This run uses the IHP SG13G2 PDK with a modified .lib file. The gates' delay, capacitance and power values were changed, so the results differ from those of the original IHP SG13G2. The other PDK files (.lef, .gds, wire RC) are unchanged.

[src/rtl/control_pkg.sv]
// rtl/control_pkg.sv - opcodes, state encodings, strobe bundle and opcode classifier for the control sequencer
package control_pkg;

   // Opcode field sits in the top OPC_W_DEF bits of an IR_W_DEF-bit instruction
   localparam int IR_W_DEF  = 32;
   localparam int OPC_W_DEF = 5;

   localparam logic [4:0] OP_LD   = 5'b00000;
   localparam logic [4:0] OP_LDI  = 5'b00001;
   localparam logic [4:0] OP_ST   = 5'b00010;
   localparam logic [4:0] OP_BR   = 5'b10010;
   localparam logic [4:0] OP_JR   = 5'b10100;
   localparam logic [4:0] OP_NOP  = 5'b11010;
   localparam logic [4:0] OP_HALT = 5'b11011;

   typedef enum logic [4:0] {
      RST     = 5'd0,
      BOOT    = 5'd1,
      T0      = 5'd2,
      T1      = 5'd3,
      T2      = 5'd4,
      T3      = 5'd5,
      T4      = 5'd6,
      T5      = 5'd7,
      T6      = 5'd8,
      T7      = 5'd9,
      STOPPED = 5'd10,
      HALT    = 5'd11
   } state_e;

   typedef enum logic [2:0] {C_LD, C_LDI, C_ST, C_BR, C_JR, C_NOP, C_HALT} op_e;

   typedef struct packed {
      logic PCout, MARin, IncPC, Zin, ZLOout, ZHIout, PCin, Read, MDRin, MDRout;
      logic IRin, Yin, Yout, Cout, BAout, Gra, Grb, Grc, Rin, Rout;
      logic HIin, LOin, HIout, LOout, CONin, OUTPORTin, INPORTout, write;
   } strobes_t;

   // Unlisted opcodes fall into the NOP class
   function automatic op_e op_class(input logic [4:0] opc);
      case (opc)
         OP_LD:   return C_LD;
         OP_LDI:  return C_LDI;
         OP_ST:   return C_ST;
         OP_BR:   return C_BR;
         OP_JR:   return C_JR;
         OP_HALT: return C_HALT;
         default: return C_NOP;
      endcase
   endfunction

endpackage

[src/rtl/control_sequencer_if.sv]
// rtl/control_sequencer_if.sv - control-to-datapath strobe bundle; Mem_ready exists only with CONTROL_SEQ_MEM_WAIT_EN
interface control_sequencer_if
   import control_pkg::*;
#(
   parameter int IR_W = IR_W_DEF
);
   logic [IR_W-1:0] IRregister;
   logic CON, Stop, Run;
`ifdef CONTROL_SEQ_MEM_WAIT_EN
   logic Mem_ready;
`endif
   logic PCout, MARin, IncPC, Zin, ZLOout, ZHIout, PCin, Read, MDRin, MDRout;
   logic IRin, Yin, Yout, Cout, BAout, Gra, Grb, Grc, Rin, Rout;
   logic HIin, LOin, HIout, LOout, CONin, OUTPORTin, INPORTout, write;

   modport master (
      input  IRregister, CON, Stop,
`ifdef CONTROL_SEQ_MEM_WAIT_EN
      input  Mem_ready,
`endif
      output Run,
      output PCout, MARin, IncPC, Zin, ZLOout, ZHIout, PCin, Read, MDRin, MDRout,
      output IRin, Yin, Yout, Cout, BAout, Gra, Grb, Grc, Rin, Rout,
      output HIin, LOin, HIout, LOout, CONin, OUTPORTin, INPORTout, write
   );

   modport slave (
      output IRregister, CON, Stop,
`ifdef CONTROL_SEQ_MEM_WAIT_EN
      output Mem_ready,
`endif
      input  Run,
      input  PCout, MARin, IncPC, Zin, ZLOout, ZHIout, PCin, Read, MDRin, MDRout,
      input  IRin, Yin, Yout, Cout, BAout, Gra, Grb, Grc, Rin, Rout,
      input  HIin, LOin, HIout, LOout, CONin, OUTPORTin, INPORTout, write
   );
endinterface

[src/rtl/control_decode.sv]
// rtl/control_decode.sv - combinational strobe decode from sequencer state, opcode class and CON
module control_decode
   import control_pkg::*;
(
   input  state_e   state,
   input  op_e      op,
   input  logic     CON,
   output strobes_t strb
);

   always_comb begin
      strb = '0;
      case (state)
         BOOT: begin strb.INPORTout = 1'b1; strb.PCin = 1'b1; end
         T0:   begin strb.PCout = 1'b1; strb.MARin = 1'b1; strb.IncPC = 1'b1; strb.Zin = 1'b1; end
         T1:   begin strb.ZLOout = 1'b1; strb.PCin = 1'b1; strb.Read = 1'b1; strb.MDRin = 1'b1; end
         T2:   begin strb.MDRout = 1'b1; strb.IRin = 1'b1; end
         T3: case (op)
            C_LD, C_LDI, C_ST: begin strb.Grb = 1'b1; strb.BAout = 1'b1; strb.Yin = 1'b1; end
            C_BR: begin strb.Gra = 1'b1; strb.Rout = 1'b1; strb.CONin = 1'b1; end
            C_JR: begin strb.Gra = 1'b1; strb.Rout = 1'b1; strb.PCin = 1'b1; end
            default: ;
         endcase
         T4: case (op)
            C_LD, C_LDI, C_ST: begin strb.Cout = 1'b1; strb.Zin = 1'b1; end
            C_BR: begin strb.PCout = 1'b1; strb.Yin = 1'b1; end
            default: ;
         endcase
         T5: case (op)
            C_LD, C_ST: begin strb.ZLOout = 1'b1; strb.MARin = 1'b1; end
            C_LDI: begin strb.ZLOout = 1'b1; strb.Gra = 1'b1; strb.Rin = 1'b1; end
            C_BR:  begin strb.Cout = 1'b1; strb.Zin = 1'b1; end
            default: ;
         endcase
         T6: case (op)
            C_LD: begin strb.Read = 1'b1; strb.MDRin = 1'b1; end
            // Store loads MDR from the bus, so Read stays low here
            C_ST: begin strb.Gra = 1'b1; strb.Rout = 1'b1; strb.MDRin = 1'b1; end
            C_BR: begin strb.ZLOout = 1'b1; strb.PCin = CON; end
            default: ;
         endcase
         T7: case (op)
            C_LD: begin strb.MDRout = 1'b1; strb.Gra = 1'b1; strb.Rin = 1'b1; end
            C_ST: strb.write = 1'b1;
            default: ;
         endcase
         default: ;
      endcase
   end

endmodule

[src/rtl/control_sequencer.sv]
// rtl/control_sequencer.sv - hardwired fetch/execute sequencer; CONTROL_SEQ_MEM_WAIT_EN adds Mem_ready wait states
module control_sequencer
   import control_pkg::*;
#(
   parameter int IR_W  = IR_W_DEF,
   parameter int OPC_W = OPC_W_DEF
)(
   input  logic                Clock,
   input  logic                Reset_n,
   control_sequencer_if.master bus
);

   state_e         state;
   state_e         resume;
   op_e            op;
   strobes_t       strb;
   logic [OPC_W-1:0] opc;
   logic           unused_ir;

   assign opc       = bus.IRregister[IR_W-1 -: OPC_W];
   assign unused_ir = ^bus.IRregister[IR_W-OPC_W-1:0];
   assign op        = op_class(5'(opc));
   // Stop is only honoured at an instruction boundary
   assign resume    = bus.Stop ? STOPPED : T0;

   control_decode u_decode (
      .state (state),
      .op    (op),
      .CON   (bus.CON),
      .strb  (strb)
   );

   always_ff @(posedge Clock or negedge Reset_n) begin
      if (!Reset_n) begin
         state <= RST;
`ifdef CONTROL_SEQ_MEM_WAIT_EN
      end else if ((strb.Read || strb.write) && !bus.Mem_ready) begin
         state <= state;
`endif
      end else begin
         case (state)
            RST:     state <= BOOT;
            BOOT:    state <= resume;
            T0:      state <= T1;
            T1:      state <= T2;
            T2:      state <= T3;
            T3: case (op)
               C_LD, C_LDI, C_ST, C_BR: state <= T4;
               C_HALT:                  state <= HALT;
               default:                 state <= resume;
            endcase
            T4:      state <= T5;
            T5:      state <= (op == C_LDI) ? resume : T6;
            T6:      state <= (op == C_BR) ? resume : T7;
            T7:      state <= resume;
            STOPPED: state <= bus.Stop ? STOPPED : T0;
            HALT:    state <= HALT;
            default: state <= BOOT;
         endcase
      end
   end

   assign bus.Run = state inside {BOOT, T0, T1, T2, T3, T4, T5, T6, T7};

   assign bus.PCout = strb.PCout;   assign bus.MARin = strb.MARin;   assign bus.IncPC = strb.IncPC;
   assign bus.Zin = strb.Zin;       assign bus.ZLOout = strb.ZLOout; assign bus.ZHIout = strb.ZHIout;
   assign bus.PCin = strb.PCin;     assign bus.Read = strb.Read;     assign bus.MDRin = strb.MDRin;
   assign bus.MDRout = strb.MDRout; assign bus.IRin = strb.IRin;     assign bus.Yin = strb.Yin;
   assign bus.Yout = strb.Yout;     assign bus.Cout = strb.Cout;     assign bus.BAout = strb.BAout;
   assign bus.Gra = strb.Gra;       assign bus.Grb = strb.Grb;       assign bus.Grc = strb.Grc;
   assign bus.Rin = strb.Rin;       assign bus.Rout = strb.Rout;     assign bus.HIin = strb.HIin;
   assign bus.LOin = strb.LOin;     assign bus.HIout = strb.HIout;   assign bus.LOout = strb.LOout;
   assign bus.CONin = strb.CONin;   assign bus.OUTPORTin = strb.OUTPORTin;
   assign bus.INPORTout = strb.INPORTout;
   assign bus.write = strb.write;

endmodule

[src/flat_wrapper.sv]
// flat-port wrapper written by rule: the top's interface ports become plain ports
module control_sequencer_flat import control_pkg::*;
#(
   parameter int IR_W  = IR_W_DEF,
   parameter int OPC_W = OPC_W_DEF
)
  (Clock, Reset_n, bus_IRregister, bus_CON, bus_Stop, bus_Run, bus_PCout, bus_MARin, bus_IncPC, bus_Zin, bus_ZLOout, bus_ZHIout, bus_PCin, bus_Read, bus_MDRin, bus_MDRout, bus_IRin, bus_Yin, bus_Yout, bus_Cout, bus_BAout, bus_Gra, bus_Grb, bus_Grc, bus_Rin, bus_Rout, bus_HIin, bus_LOin, bus_HIout, bus_LOout, bus_CONin, bus_OUTPORTin, bus_INPORTout, bus_write);
  control_sequencer_if #(.IR_W(IR_W)) bus_i ();
  input  logic Clock;
  input  logic Reset_n;
  input wire logic [$bits(bus_i.IRregister)-1:0] bus_IRregister;
  input wire logic [$bits(bus_i.CON)-1:0] bus_CON;
  input wire logic [$bits(bus_i.Stop)-1:0] bus_Stop;
  output wire logic [$bits(bus_i.Run)-1:0] bus_Run;
  output wire logic [$bits(bus_i.PCout)-1:0] bus_PCout;
  output wire logic [$bits(bus_i.MARin)-1:0] bus_MARin;
  output wire logic [$bits(bus_i.IncPC)-1:0] bus_IncPC;
  output wire logic [$bits(bus_i.Zin)-1:0] bus_Zin;
  output wire logic [$bits(bus_i.ZLOout)-1:0] bus_ZLOout;
  output wire logic [$bits(bus_i.ZHIout)-1:0] bus_ZHIout;
  output wire logic [$bits(bus_i.PCin)-1:0] bus_PCin;
  output wire logic [$bits(bus_i.Read)-1:0] bus_Read;
  output wire logic [$bits(bus_i.MDRin)-1:0] bus_MDRin;
  output wire logic [$bits(bus_i.MDRout)-1:0] bus_MDRout;
  output wire logic [$bits(bus_i.IRin)-1:0] bus_IRin;
  output wire logic [$bits(bus_i.Yin)-1:0] bus_Yin;
  output wire logic [$bits(bus_i.Yout)-1:0] bus_Yout;
  output wire logic [$bits(bus_i.Cout)-1:0] bus_Cout;
  output wire logic [$bits(bus_i.BAout)-1:0] bus_BAout;
  output wire logic [$bits(bus_i.Gra)-1:0] bus_Gra;
  output wire logic [$bits(bus_i.Grb)-1:0] bus_Grb;
  output wire logic [$bits(bus_i.Grc)-1:0] bus_Grc;
  output wire logic [$bits(bus_i.Rin)-1:0] bus_Rin;
  output wire logic [$bits(bus_i.Rout)-1:0] bus_Rout;
  output wire logic [$bits(bus_i.HIin)-1:0] bus_HIin;
  output wire logic [$bits(bus_i.LOin)-1:0] bus_LOin;
  output wire logic [$bits(bus_i.HIout)-1:0] bus_HIout;
  output wire logic [$bits(bus_i.LOout)-1:0] bus_LOout;
  output wire logic [$bits(bus_i.CONin)-1:0] bus_CONin;
  output wire logic [$bits(bus_i.OUTPORTin)-1:0] bus_OUTPORTin;
  output wire logic [$bits(bus_i.INPORTout)-1:0] bus_INPORTout;
  output wire logic [$bits(bus_i.write)-1:0] bus_write;
  assign bus_i.IRregister = bus_IRregister;
  assign bus_i.CON = bus_CON;
  assign bus_i.Stop = bus_Stop;
  assign bus_Run = bus_i.Run;
  assign bus_PCout = bus_i.PCout;
  assign bus_MARin = bus_i.MARin;
  assign bus_IncPC = bus_i.IncPC;
  assign bus_Zin = bus_i.Zin;
  assign bus_ZLOout = bus_i.ZLOout;
  assign bus_ZHIout = bus_i.ZHIout;
  assign bus_PCin = bus_i.PCin;
  assign bus_Read = bus_i.Read;
  assign bus_MDRin = bus_i.MDRin;
  assign bus_MDRout = bus_i.MDRout;
  assign bus_IRin = bus_i.IRin;
  assign bus_Yin = bus_i.Yin;
  assign bus_Yout = bus_i.Yout;
  assign bus_Cout = bus_i.Cout;
  assign bus_BAout = bus_i.BAout;
  assign bus_Gra = bus_i.Gra;
  assign bus_Grb = bus_i.Grb;
  assign bus_Grc = bus_i.Grc;
  assign bus_Rin = bus_i.Rin;
  assign bus_Rout = bus_i.Rout;
  assign bus_HIin = bus_i.HIin;
  assign bus_LOin = bus_i.LOin;
  assign bus_HIout = bus_i.HIout;
  assign bus_LOout = bus_i.LOout;
  assign bus_CONin = bus_i.CONin;
  assign bus_OUTPORTin = bus_i.OUTPORTin;
  assign bus_INPORTout = bus_i.INPORTout;
  assign bus_write = bus_i.write;
  control_sequencer #(.IR_W(IR_W), .OPC_W(OPC_W)) u_core (.Clock(Clock), .Reset_n(Reset_n), .bus(bus_i));
endmodule
[config.mk]
export PLATFORM = ihp-sg13g2
export DESIGN_NAME = control_sequencer_flat
export DESIGN_NICKNAME = d
export VERILOG_FILES = /design/src/rtl/control_pkg.sv /design/src/rtl/control_sequencer_if.sv /design/src/rtl/control_decode.sv /design/src/rtl/control_sequencer.sv /design/src/flat_wrapper.sv
export SDC_FILE = /design/constraint.sdc
export NUM_CORES = 1
export LEC_CHECK = 0
export BUFFER_PORTS_ARGS = -buffer_cell sg13g2_buf_4
export CORE_AREA = 22 22 85 88
export CTS_BUF_LIST = sg13g2_buf_2 sg13g2_buf_4 sg13g2_buf_8
export CTS_CLUSTER_SIZE = 8
export DETAILED_ROUTE_END_ITERATION = 10
export DIE_AREA = 0 0 107 110
export LIB_FILES = /design/modified/sg13g2_stdcell_typ_1p20V_25C.lib
export PLACE_DENSITY_LB_ADDON = 0.15
export SYNTH_ARGS = -nofsm -noshare
export SYNTH_HDL_FRONTEND = slang
export SYNTH_SLANG_ARGS = --single-unit
[constraint.sdc]
create_clock -name Clock -period 1.55 [get_ports Clock]
set_clock_uncertainty 0.1 [all_clocks]
set_input_delay 0 -clock Clock [delete_from_list [all_inputs] [get_ports Clock]]
set_output_delay 0 -clock Clock [all_outputs]
set_load 0.05 [all_outputs]
[ihp-sg13g2_excerpts/config.mk]
# Some lines of ihp-sg13g2/config.mk
# A value set with ?= is a default, which the design's own settings replace.
export DONT_USE_CELLS += \
sg13g2_lgcp_1 \
sg13g2_sighold \
sg13g2_slgcp_1 \
sg13g2_dfrbp_2
export MIN_ROUTING_LAYER    ?= Metal2
export MAX_ROUTING_LAYER    ?= Metal5
[ihp-sg13g2_excerpts/tech.lef]
# Some lines of ihp-sg13g2/lef/sg13g2_tech.lef
LAYER Metal2
  TYPE ROUTING ;
  DIRECTION VERTICAL ;
  PITCH 0.48 ;
  WIDTH 0.20 ;
END Metal2
LAYER Metal3
  TYPE ROUTING ;
  DIRECTION HORIZONTAL ;
  PITCH 0.42 ;
  WIDTH 0.20 ;
END Metal3
LAYER Metal4
  TYPE ROUTING ;
  DIRECTION VERTICAL ;
  PITCH 0.48 ;
  WIDTH 0.20 ;
END Metal4
LAYER Metal5
  TYPE ROUTING ;
  DIRECTION HORIZONTAL ;
  PITCH 0.42 ;
  WIDTH 0.20 ;
END Metal5
# Some lines of ihp-sg13g2/lef/sg13g2_stdcell.lef
SITE CoreSite
  CLASS CORE ;
  SIZE 0.48 BY 3.78 ;
END CoreSite
[ihp-sg13g2_excerpts/setRC.tcl]
# Some lines of ihp-sg13g2/setRC.tcl
# kohm/um and pF/um, for estimates until the routed wires are extracted.
set_layer_rc -layer Metal2 -resistance 2.53519E-03 -capacitance 1.69121E-04
set_layer_rc -layer Metal3 -resistance 1.54329E-03 -capacitance 1.82832E-04
set_layer_rc -layer Metal4 -resistance 6.31424E-04 -capacitance 1.66454E-04
set_layer_rc -layer Metal5 -resistance 6.84051E-04 -capacitance 8.57431E-05
set_wire_rc -signal -resistance 2.07259E-03 -capacitance 1.73072E-04
set_wire_rc -clock -resistance 2.48603E-03 -capacitance 1.44812E-04
[ihp-sg13g2_excerpts/modified/cells.lib]
/* modified .lib: these are not the original PDK's values */
/* An excerpt, not the whole library; the values are the modified ones that the flow read. It holds,
   for a selection of cell families, the type with the most instances after synthesis (run 1). Some
   cells of the worst setup path after synthesis (run 1) are included. Some of that path's arcs have
   their delay table, with only the index points near the path's slews and loads. Further tables are
   examples, with their first few index points only. Everything else is left out. */
/* /design/modified/sg13g2_stdcell_typ_1p20V_25C.lib (modified) */
library (sg13g2_stdcell_typ_1p20V_25C) {
  delay_model : table_lookup;
  capacitive_load_unit (1,pf);
  leakage_power_unit : "1pW";
  time_unit : "1ns";
  voltage_unit : "1V";
  nom_voltage : 1.2;
  power_lut_template (POWER_7x7ds1) {
    variable_1 : input_transition_time;
    variable_2 : total_output_net_capacitance;
  }
  lu_table_template (TIMING_DELAY_7x7ds1) {
    variable_1 : input_net_transition;
    variable_2 : total_output_net_capacitance;
  }
  power_lut_template (passive_POWER_7x1ds1) {
    variable_1 : input_transition_time;
  }
  cell (sg13g2_a21oi_1) {
    area : 9.072;
    cell_leakage_power : 219.796;
    pin (Y) {
      direction : "output";
      function : "!((A1*A2)+B1)";
      max_capacitance : 0.3;
      timing () {
        related_pin : "A1";
        timing_sense : negative_unate;
        timing_type : combinational;
        cell_rise (TIMING_DELAY_7x7ds1) {
          index_1 ("0.0966, 0.174");
          index_2 ("0.039, 0.0648");
          values ( \
            "0.588157, 0.879007", \
            "0.643617, 0.934941" \
          );
        }
      }
    }
    pin (A1) {
      direction : "input";
      capacitance : 0.00424963;
    }
    pin (A2) {
      direction : "input";
      capacitance : 0.00429978;
    }
    pin (B1) {
      direction : "input";
      capacitance : 0.00405839;
    }
  }
  cell (sg13g2_and2_1) {
    area : 9.072;
    cell_leakage_power : 280.724;
    pin (X) {
      direction : "output";
      function : "(A*B)";
      max_capacitance : 0.3;
      timing () {
        related_pin : "A";
        timing_sense : positive_unate;
        timing_type : combinational;
        cell_rise (TIMING_DELAY_7x7ds1) {
          index_1 ("0.0186, 0.0966");
          index_2 ("0.001, 0.0234, 0.039");
          values ( \
            "0.0709383, 0.144538, 0.1913", \
            "0.105381, 0.180022, 0.226703" \
          );
        }
      }
    }
    pin (A) {
      direction : "input";
      capacitance : 0.00371214;
    }
    pin (B) {
      direction : "input";
      capacitance : 0.00370274;
    }
  }
  cell (sg13g2_buf_1) {
    area : 7.2576;
    cell_leakage_power : 259.245;
    pin (X) {
      direction : "output";
      function : "A";
      max_capacitance : 0.3;
      timing () {
        related_pin : "A";
        timing_sense : positive_unate;
        timing_type : combinational;
        cell_rise (TIMING_DELAY_7x7ds1) {
          index_1 ("0.0186, 0.0966");
          index_2 ("0.0234, 0.039, 0.0648");
          values ( \
            "0.169513, 0.23357, 0.339304", \
            "0.219365, 0.283526, 0.389094" \
          );
        }
      }
      internal_power () {
        related_pin : "A";
        rise_power (POWER_7x7ds1) {
          index_1 ("0.0186, 0.0966, 0.174");
          index_2 ("0.001, 0.0234");
          values ( \
            "0.00565728, 0.00606318", \
            "0.00538862, 0.00572132", \
            "0.00542623, 0.00567029" \
          );
        }
      }
    }
    pin (A) {
      direction : "input";
      capacitance : 0.00221812;
    }
  }
  cell (sg13g2_dfrbpq_1) {
    area : 48.9888;
    cell_leakage_power : 832.141;
    pin (Q) {
      direction : "output";
      function : "IQ";
      max_capacitance : 0.3;
      timing () {
        related_pin : "CLK";
        timing_sense : non_unate;
        timing_type : rising_edge;
        cell_rise (TIMING_DELAY_7x7ds1) {
          index_1 ("0.0186, 0.0966");
          index_2 ("0.001, 0.0234, 0.039");
          values ( \
            "0.162564, 0.230418, 0.275467", \
            "0.201638, 0.27009, 0.315259" \
          );
        }
      }
    }
    pin (CLK) {
      direction : "input";
      capacitance : 0.00279738;
      internal_power () {
        rise_power (passive_POWER_7x1ds1) {
          index_1 ("0.0186, 0.0966");
          values ( \
            "0.013698, 0.013219" \
          );
        }
      }
    }
    pin (D) {
      direction : "input";
      capacitance : 0.00143382;
    }
    pin (RESET_B) {
      direction : "input";
      capacitance : 0.00513753;
    }
    ff (IQ,IQN) {
      clear : "RESET_B'";
      clocked_on : "CLK";
      next_state : "D";
    }
  }
  cell (sg13g2_inv_1) {
    area : 5.4432;
    cell_leakage_power : 150.578;
    pin (Y) {
      direction : "output";
      function : "!(A)";
      max_capacitance : 0.3;
      timing () {
        related_pin : "A";
        timing_sense : negative_unate;
        timing_type : combinational;
        cell_rise (TIMING_DELAY_7x7ds1) {
          index_1 ("0.0186, 0.0966, 0.174");
          index_2 ("0.001, 0.0234");
          values ( \
            "0.0374278, 0.154512", \
            "0.0724968, 0.23183", \
            "0.0900159, 0.293075" \
          );
        }
      }
    }
    pin (A) {
      direction : "input";
      capacitance : 0.0028101;
    }
  }
  cell (sg13g2_nand2_1) {
    area : 7.2576;
    cell_leakage_power : 131.618;
    pin (Y) {
      direction : "output";
      function : "!(A*B)";
      max_capacitance : 0.3;
    }
    pin (A) {
      direction : "input";
      capacitance : 0.00352083;
    }
    pin (B) {
      direction : "input";
      capacitance : 0.00363331;
    }
  }
  cell (sg13g2_nand3_1) {
    area : 9.072;
    pin (Y) {
      direction : "output";
      function : "!(A*B*C)";
      max_capacitance : 0.3;
      timing () {
        related_pin : "C";
        timing_sense : negative_unate;
        timing_type : combinational;
        cell_fall (TIMING_DELAY_7x7ds1) {
          index_1 ("0.0186, 0.0966, 0.174");
          index_2 ("0.001, 0.0234, 0.039");
          values ( \
            "0.0788685, 0.265668, 0.393911", \
            "0.114392, 0.308793, 0.437724", \
            "0.137847, 0.345253, 0.475882" \
          );
        }
      }
    }
    pin (A) {
      direction : "input";
      capacitance : 0.00351332;
    }
    pin (B) {
      direction : "input";
      capacitance : 0.00367158;
    }
    pin (C) {
      direction : "input";
      capacitance : 0.00363459;
    }
  }
  cell (sg13g2_nand3b_1) {
    area : 12.7008;
    pin (Y) {
      direction : "output";
      function : "!(!A_N*B*C)";
      max_capacitance : 0.3;
      timing () {
        related_pin : "A_N";
        timing_sense : positive_unate;
        timing_type : combinational;
        cell_rise (TIMING_DELAY_7x7ds1) {
          index_1 ("0.6408, 1.263");
          index_2 ("0.039, 0.0648");
          values ( \
            "0.408299, 0.506949", \
            "0.501212, 0.599269" \
          );
        }
      }
    }
    pin (A_N) {
      direction : "input";
      capacitance : 0.00271152;
    }
    pin (B) {
      direction : "input";
      capacitance : 0.00362717;
    }
    pin (C) {
      direction : "input";
      capacitance : 0.0036476;
    }
  }
  cell (sg13g2_nor2_1) {
    area : 7.2576;
    cell_leakage_power : 139.311;
    pin (Y) {
      direction : "output";
      function : "!(A+B)";
      max_capacitance : 0.3;
    }
    pin (A) {
      direction : "input";
      capacitance : 0.0040137;
    }
    pin (B) {
      direction : "input";
      capacitance : 0.00385316;
    }
  }
  cell (sg13g2_nor2b_2) {
    area : 12.7008;
    pin (Y) {
      direction : "output";
      function : "!(A+!B_N)";
      max_capacitance : 0.6;
      timing () {
        related_pin : "B_N";
        timing_sense : positive_unate;
        timing_type : combinational;
        cell_rise (TIMING_DELAY_7x7ds1) {
          index_1 ("0.174, 0.3294");
          index_2 ("0.001, 0.0468, 0.078");
          values ( \
            "0.148922, 0.292074, 0.386625", \
            "0.187841, 0.332673, 0.427263" \
          );
        }
      }
    }
    pin (A) {
      direction : "input";
      capacitance : 0.00748658;
    }
    pin (B_N) {
      direction : "input";
      capacitance : 0.00353822;
    }
  }
  cell (sg13g2_o21ai_1) {
    area : 9.072;
    cell_leakage_power : 189.96;
    pin (Y) {
      direction : "output";
      function : "!((A1+A2)*B1)";
      max_capacitance : 0.3;
      timing () {
        related_pin : "A1";
        timing_sense : negative_unate;
        timing_type : combinational;
        cell_rise (TIMING_DELAY_7x7ds1) {
          index_1 ("0.0186, 0.0966");
          index_2 ("0.001, 0.0234, 0.039");
          values ( \
            "0.114299, 0.382402, 0.565983", \
            "0.163046, 0.437815, 0.621879" \
          );
        }
      }
      internal_power () {
        related_pin : "B1";
        rise_power (POWER_7x7ds1) {
          index_1 ("0.0186, 0.0966");
          index_2 ("0.001, 0.0234, 0.039");
          values ( \
            "0.00210589, 0.0027445, 0.00273502", \
            "0.00191518, 0.002451, 0.00249946" \
          );
        }
      }
    }
    pin (A1) {
      direction : "input";
      capacitance : 0.00428187;
    }
    pin (A2) {
      direction : "input";
      capacitance : 0.00424256;
    }
    pin (B1) {
      direction : "input";
      capacitance : 0.00407623;
    }
  }
  cell (sg13g2_or2_1) {
    area : 9.072;
    cell_leakage_power : 203.364;
    pin (X) {
      direction : "output";
      function : "(A+B)";
      max_capacitance : 0.3;
      timing () {
        related_pin : "A";
        timing_sense : positive_unate;
        timing_type : combinational;
        cell_rise (TIMING_DELAY_7x7ds1) {
          index_1 ("0.0186, 0.0966");
          index_2 ("0.001, 0.0234, 0.039");
          values ( \
            "0.0732767, 0.159043, 0.215506", \
            "0.12159, 0.208036, 0.264568" \
          );
        }
      }
    }
    pin (A) {
      direction : "input";
      capacitance : 0.00271563;
    }
    pin (B) {
      direction : "input";
      capacitance : 0.00252683;
    }
  }
  cell (sg13g2_tielo) {
    area : 7.2576;
    cell_leakage_power : 102.969;
    pin (L_LO) {
      direction : "output";
      function : "0";
    }
  }
  cell (sg13g2_xnor2_1) {
    area : 14.5152;
    cell_leakage_power : 477.179;
    pin (Y) {
      direction : "output";
      function : "!(A^B)";
      max_capacitance : 0.3;
      timing () {
        related_pin : "A";
        timing_sense : non_unate;
        timing_type : combinational;
        cell_rise (TIMING_DELAY_7x7ds1) {
          index_1 ("0.0186, 0.0966");
          index_2 ("0.001, 0.0234, 0.039");
          values ( \
            "0.0641874, 0.21997, 0.326089", \
            "0.0966866, 0.257928, 0.364477" \
          );
        }
      }
    }
    pin (A) {
      direction : "input";
      capacitance : 0.0069148;
    }
    pin (B) {
      direction : "input";
      capacitance : 0.00625862;
    }
  }
}
The following results are with the modified .lib, not the original.
# Use of the excerpt's cells after synthesis (run 1)
# synth_cells_by_type
cell_type,count,area_um2
buf_1,13,94.3
nand2_1,12,87.1
nand3_1,11,99.8
o21ai_1,10,90.7
a21oi_1,9,81.6
nor2_1,8,58.1
inv_1,7,38.1
or2_1,5,45.4
dfrbpq_1,4,196.0
nand3b_1,3,38.1
and2_1,3,27.2
xnor2_1,1,14.5
nor2b_2,1,12.7
tielo,1,7.3
other types (14),33,402.8
all cells,121,1293.7

# Cell delays on the worst setup path before layout (run 1)
# OpenSTA, ideal clock, no wires.
# synth_launch
path_kind,reg2out
launch_clk_at_ns,0.0000
# synth_path_arcs
cell_type,pins,edge_in_out,input_slew_ns,fanout,output_load_pF,cell_delay_ns,out_arrival_ns
dfrbpq_1,CLK to Q,rise to rise,0.0000,1,0.0022,0.1570,0.1570
buf_1,A to X,rise to rise,0.0228,9,0.0302,0.2001,0.3571
nor2b_2,B_N to Y,rise to rise,0.1927,7,0.0264,0.2329,0.5901
nand3_1,C to Y,rise to fall,0.1449,1,0.0043,0.1588,0.7488
a21oi_1,A1 to Y,fall to rise,0.1337,2,0.0528,0.7698,1.5187
nand3b_1,A_N to Y,rise to rise,0.8890,1,0.0500,0.4873,2.0060
# synth_path_end
t_arrival_ns,2.0060
required_ns,1.4500
path_slack_ns,-0.5560

The following results are with the modified .lib, not the original.
==> results of run 1 <==
through the flow:
step / utilization / cells / setup WS (ns)
final: 0.538 / 179 / -0.00961
after global routing: 0.538 / 179 / -0.130
after CTS: 0.488 / 173 / -0.0214
after detailed placement: 0.450 / 162 / 0.0488
after global placement: 0.450 / 162 / 0.0483
after floorplan: - / 128 / -0.126
final cells by class:
| cell class | count | area, sq um |
|---|---|---|
| Fill cell | 254 | 1870 |
| Multi-Input combinational cell | 90 | 936 |
| Timing Repair Buffer | 67 | 902 |
| Sequential cell | 4 | 203 |
| Tie cell | 8 | 58.1 |
| Inverter | 7 | 47.2 |
| Clock buffer | 3 | 27.2 |
repair_timing:
item | in CTS | in global routing
pin swaps | 6 | 10
endpoints found under the hold margin | 4 | 0
setup endpoints to repair | 11 | 13
hold buffers | 1 | 0
setup buffers | 7 | 7
resized for setup | 14 | 19
cell families after synthesis:
family | synth area share
buf+inv | 0.167
other cells | 0.00561
xor+xnor | 0.0112
flops | 0.151
compound gates | 0.187
simple gates | 0.478
routing by layer:
layer / share of wire / up-vias / routed length (microns) / global-route usage
Metal1: - / 517 / - / -
Metal2: 0.55 / 412 / 2230 / 0.116
Metal3: 0.44 / 7 / 1760 / 0.0758
Metal4: 0.0084 / 0 / 34 / 0
Metal5: 0 / - / 0 / 0
layout by cell type, fill, tap and decap left out, types with 5 or more instances in the layout:
master / netlist / layout
a21oi_1: 9 / 5
a21oi_2: 1 / 5
buf_1: 13 / 24
buf_2: 4 / 10
buf_4: 0 / 22
buf_8: 2 / 12
nand2_1: 12 / 9
nand2b_1: 6 / 5
nand3_1: 11 / 11
nor2_1: 8 / 5
o21ai_1: 10 / 10
or2_1: 5 / 5
tielo: 1 / 8
worst reg2reg max path, delay by kind of cell, from the launching register on:
| family | cells | stage delay, ns |
|---|---|---|
| AOI/OAI and AO/OA | 3 | 0.70 |
| buffers and inverters | 1 | 0.17 |
| DFF | 1 | 0.26 |
worst max-delay path by stage:
stage / to / start / slack [ns] / depth (start not counted)
floorplan: bus_Gra / u_core.state[2]$_DFF_PN0_ / -0.13 / 5
global placement: u_core.state[1]$_DFF_PN0_ / u_core.state[1]$_DFF_PN0_ / 0.05 / 4
detailed placement: u_core.state[3]$_DFF_PN0_ / u_core.state[1]$_DFF_PN0_ / 0.05 / 6
CTS: bus_ZLOout / u_core.state[3]$_DFF_PN0_ / -0.02 / 5
global route: bus_ZLOout / u_core.state[3]$_DFF_PN0_ / -0.13 / 5
finish: bus_ZLOout / u_core.state[3]$_DFF_PN0_ / -0.01 / 5
power by group through the flow:
stage | clock network [mW] | registers, mW | logic, mW
final | 0.0665 | 0.345 | 1.21
after global routing | 0.0745 | 0.350 | 1.28
after CTS | 0.0676 | 0.343 | 1.08
after detailed placement | 0 | 0.329 | 1.01
after global placement | 0 | 0.330 | 1.00
after floorplan | 0 | 0.267 | 0.814
==> results.sh, run 1 <==
export IMPL_post_drt_wl_per_cell_microns=22.5
export IMPL_root_buffer="buf_2"
export IMPL_relSlewSlack=0.852
export IMPL_p_seq_frac=0.213
export IMPL_timing_rr_start="u_core.state[1]$_DFF_PN0_"
export IMPL_yosysTopAreaCellShare=0.151
export IMPL_cts_buffer_depth=2
export IMPL_hold_path_class="in -> reg"
export IMPL_cp_slowest_cell="buf_4"
export IMPL_peakVddDrop_mv=12.7
export IMPL_yosysWarnings=1
export IMPL_nNetsFinal=217
export IMPL_top_register="u_core.state"
export IMPL_timing_final_crit_share=1.01
export IMPL_die_x_microns=107
export IMPL_ys_types=28
export IMPL_clkPwrFrac=0.041
export IMPL_hold_slack_ns=0.0603
export IMPL_path_cells="nand2b_1 > or2_1 > buf_2 > o21ai_1 > buf_4"
export IMPL_setup_viol=1
export IMPL_drt_first_pass_iters=4
export IMPL_switching_share=0.468
export IMPL_numCtsBuffers=3
export IMPL_start_util=0.320
export IMPL_synth_main_ff_cell="dfrbpq_1"
export IMPL_worstSkewPairLatency_ns=0.22
export IMPL_critPathBufInv=2
export IMPL_drv_fanout=0
export IMPL_syn_avg_cell_area_sq_um=10.7
export IMPL_cts_max_level=1
export IMPL_cts_tree="built"
export IMPL_routed_wirelength_microns=4030
export IMPL_outcome="finished with violations"
export IMPL_grt_antenna_before_repair=0
export IMPL_dp_hpwl_microns=3260
export IMPL_syn_cell_area_sq_um=1290
export IMPL_crit_fanout=8
export IMPL_p_int_mw=0.860
export IMPL_crit_required_ns=1.45
export IMPL_critPathArrivalTime_ns=1.46
export IMPL_synthTopCellsByCount="buf_1 (13), nand2_1 (12), nand3_1 (11)"
export IMPL_diodes=0
export IMPL_portBuffers=29
export IMPL_endpoint_kind="output port"
export IMPL_drcViolationCount=0
export IMPL_rows=17
export IMPL_p_leak_nw=251
export IMPL_ys_seq_elements=4
export IMPL_postRouteAntennaNets=0
export IMPL_cp_start_kind="flop"
export IMPL_ff2ff_path_depth=4
export IMPL_drive_gt1_frac=0.397
export IMPL_drt_iter0_markers=43
export IMPL_area_delta_synth_final_pct=68.0
export IMPL_period_needed_ns=1.56
export IMPL_worstMarginPinSlew_ns=0.371
export IMPL_worst_path_largest_cell_delay_ns=0.27
export IMPL_cts_sinks=4
export IMPL_routed_via_count=936
export IMPL_maxCapViolCount=0
export IMPL_min_to="u_core.state[3]$_DFF_PN0_"
export IMPL_die_h_microns=110
export IMPL_path_clk_slew_ns=0.05
export IMPL_top_regs="u_core.state x4"
export IMPL_grt_ovfl_total=0
export IMPL_r2r_end="u_core.state[1]$_DFF_PN0_"
export IMPL_holdCritStartpoint="bus_Stop"
export IMPL_io_pins=65
export IMPL_slew_viol_final=0
export IMPL_grt_max_degree=9
export IMPL_hold_viol=0
export IMPL_yosysMostFrequentCell="buf_1"
export IMPL_finish_instance_area_sq_um=2170
export IMPL_combPwrFrac=0.746
export IMPL_synth_seq_area_share=0.151
export IMPL_core_area_sq_um=4040
export IMPL_violations="setup timing"
export IMPL_rsz0062_at_grt="yes"
export IMPL_crit_type="reg -> out"
export IMPL_finalPower_mw=1.62
export IMPL_worst_slack_ns=-0.00961
export IMPL_synthTopCellsByArea="dfrbpq_1 (15%), nand3_1 (7.7%), buf_1 (7.3%)"
export IMPL_holdPathStages=3
export IMPL_grt_first_pass_wirelength_microns=6160
export IMPL_gp_congestion=0.525
export IMPL_grt_pass1_vias=981
export IMPL_p_switching_mw=0.756
export IMPL_die_area_sq_um=11800
export IMPL_viasPerCell=5.23
export IMPL_tap_cells=0
export IMPL_largest_reg_flops=4
export IMPL_groute_usage_overall=0.0468
export IMPL_synth_top_cell_by_area="dfrbpq_1"
export IMPL_fin_tns_setup_ns=-0.00961
export IMPL_power_density_nw_per_um2=744
export IMPL_crit_family="buffers and inverters"
export IMPL_rrSetupSlack_ns=0.13
export IMPL_synthCells=121
export IMPL_fmax_mhz=641
export IMPL_placed_area_sq_um=1820
Power figures use the tool's default switching activity.
==> inputs of run 2 (changes only) <==
--- a/config.mk
+++ b/config.mk
@@ -6,13 +6,16 @@
 export NUM_CORES = 1
 export LEC_CHECK = 0
 export BUFFER_PORTS_ARGS = -buffer_cell sg13g2_buf_4
-export CORE_AREA = 22 22 85 88
+export CELL_PAD_IN_SITES_DETAIL_PLACEMENT = 0
+export CELL_PAD_IN_SITES_GLOBAL_PLACEMENT = 1
+export CORE_MARGIN = 22
+export CORE_UTILIZATION = 28
 export CTS_BUF_LIST = sg13g2_buf_2 sg13g2_buf_4 sg13g2_buf_8
 export CTS_CLUSTER_SIZE = 8
 export DETAILED_ROUTE_END_ITERATION = 10
-export DIE_AREA = 0 0 107 110
 export LIB_FILES = /design/modified/sg13g2_stdcell_typ_1p20V_25C.lib
-export PLACE_DENSITY_LB_ADDON = 0.15
+export PLACE_DENSITY_LB_ADDON = 0.3
+export SETUP_SLACK_MARGIN = 0.15
 export SYNTH_ARGS = -nofsm -noshare
 export SYNTH_HDL_FRONTEND = slang
 export SYNTH_SLANG_ARGS = --single-unit
The following results are with the modified .lib, not the original.
==> results.sh, run 2 (synthesized netlist as in run 1, its figures left out) <==
export IMPL_endpoint_kind="output port"
export IMPL_nFillCells=276
export IMPL_largest_reg_flops=4
export IMPL_area_delta_synth_final_pct=79.0
export IMPL_groute_usage_overall=0.0475
export IMPL_timing_final_crit_share=0.982
export IMPL_fin_tns_setup_ns=0
export IMPL_grt_antenna_before_repair=0
export IMPL_grt_max_degree=8
export IMPL_period_needed_ns=1.52
export IMPL_cts_tree="built"
export IMPL_drcViolationCount=0
export IMPL_rsz0062_at_grt="yes"
export IMPL_outcome="finished clean"
export IMPL_power_density_nw_per_um2=751
export IMPL_p_leak_nw=274
export IMPL_hold_path_class="in -> reg"
export IMPL_critPathArrivalTime_ns=1.42
export IMPL_tap_cells=0
export IMPL_drv_fanout=0
export IMPL_cp_slowest_cell="buf_4"
export IMPL_path_cells="nand2b_1 > or2_2 > a21o_1 > o21ai_1 > buf_4"
export IMPL_routed_via_count=1033
export IMPL_maxCapViolCount=0
export IMPL_die_x_microns=112
export IMPL_start_util=0.297
export IMPL_root_buffer="buf_2"
export IMPL_crit_required_ns=1.45
export IMPL_top_regs="u_core.state x4"
export IMPL_relSlewSlack=0.866
export IMPL_rows=17
export IMPL_worst_slack_ns=0.0279
export IMPL_final_core_util=0.532
export IMPL_numCtsBuffers=3
export IMPL_portBuffers=29
export IMPL_grt_first_pass_wirelength_microns=6670
export IMPL_critPathBufInv=1
export IMPL_holdPathStages=3
export IMPL_wl_metal2_microns=2190
export IMPL_dp_hpwl_microns=3310
export IMPL_routed_wirelength_microns=4250
export IMPL_ff2ff_path_depth=4
export IMPL_finalPower_mw=1.74
export IMPL_dp_slack_ns=0.0446
export IMPL_top_register="u_core.state"
export IMPL_die_area_sq_um=12500
export IMPL_hold_slack_ns=0.0697
export IMPL_postRouteAntennaNets=0
export IMPL_grt_pass1_vias=1087
export IMPL_final_cell_mix="buf_1 (31), buf_4 (19), buf_8 (15)"
export IMPL_crit_cells=5
export IMPL_core_area_sq_um=4350
export IMPL_worstSkewPairLatency_ns=0.21
export IMPL_setup_viol=0
export IMPL_dr_wl_metal3_microns=1920
export IMPL_fmax_mhz=657
export IMPL_crit_fanout=6
export IMPL_cts_buffer_depth=2
export IMPL_io_pins=65
export IMPL_viasPerCell=5.47
export IMPL_cts_sinks=4
export IMPL_drive_gt1_frac=0.434
export IMPL_die_h_microns=112
export IMPL_cp_start_kind="flop"
export IMPL_final_common_cell="buf_1"
export IMPL_slew_viol_final=0
export IMPL_crit_family="simple AND/OR/NAND/NOR gates"
export IMPL_grt_ovfl_total=0
export IMPL_drt_first_pass_iters=4
export IMPL_hold_viol=0
export IMPL_wl_metal4_microns=134
export IMPL_nNetsFinal=227
export IMPL_gp_congestion=0.513
export IMPL_post_drt_wl_per_cell_microns=22.5
export IMPL_peakVddDrop_mv=13.1
export IMPL_worstMarginPinSlew_ns=0.335
export IMPL_worst_path_largest_cell_delay_ns=0.27
export IMPL_cts_max_level=1
export IMPL_drt_iter0_markers=31
export IMPL_diodes=0
export IMPL_crit_type="reg -> out"
export IMPL_path_clk_slew_ns=0.05
-- run 2: repair_timing --
action / 4_1_cts / 5_1_grt
pin swaps: 19 / 9
hold buffers: 1 / 0
setup buffers: 17 / 5
endpoints found under the hold margin: 4 / 0
cloned: 0 / 0
setup endpoints to repair: 20 / 21
resized for setup: 33 / 11
-- run 2: layout make-up --
| cell class | count | area (sq um) | share of cell area |
|---|---|---|---|
| clock buffer | 3 | 27.2 | 0.0118 |
| inverter | 7 | 52.6 | 0.0227 |
| multi-input combinational | 90 | 967 | 0.418 |
| sequential | 4 | 203 | 0.0878 |
| tie | 8 | 58.1 | 0.0251 |
| timing repair buffer | 77 | 1010 | 0.435 |
-- run 2: power breakdown --
part	internal (mW)	switching [mW]
logic	0.636	0.704
clock network	0.0373	0.0283
registers	0.271	0.0611
-- run 2: layer usage --
metal,vias to the layer above,global-route usage,share of wire
Metal5,-,0,0
Metal4,0,0.00193,0.032
Metal3,32,0.0735,0.45
Metal2,465,0.121,0.52
Metal1,536,-,-
-- run 2: worst min-delay path, cell delays in order --
cell and delay (ns):
buf_4 0.11, o21ai_1 0.12, nand3_1 0.09
-- run 2: worst paths after layout --
| kind | to | slack (ns) | from |
|---|---|---|---|
| hold / removal | u_core.state[3]$_DFF_PN0_ | 0.07 | bus_Stop |
| hold reg to reg | u_core.state[2]$_DFF_PN0_ | 0.43 | u_core.state[3]$_DFF_PN0_ |
| min in group asynchronous | u_core.state[0]$_DFF_PN0_ | 0.48 | Reset_n |
| setup / recovery | bus_ZLOout | 0.03 | u_core.state[3]$_DFF_PN0_ |
| max in group asynchronous | u_core.state[2]$_DFF_PN0_ | 0.84 | Reset_n |
| setup reg to reg | u_core.state[1]$_DFF_PN0_ | 0.13 | u_core.state[1]$_DFF_PN0_ |
-- run 2: per-stage QoR --
stage               instance area, sq um  cells
finish                              2320    189
global route                        2320    189
CTS                                 2230    184
detailed placement                  1860    163
global placement                    1860    163
floorplan                           1580    128
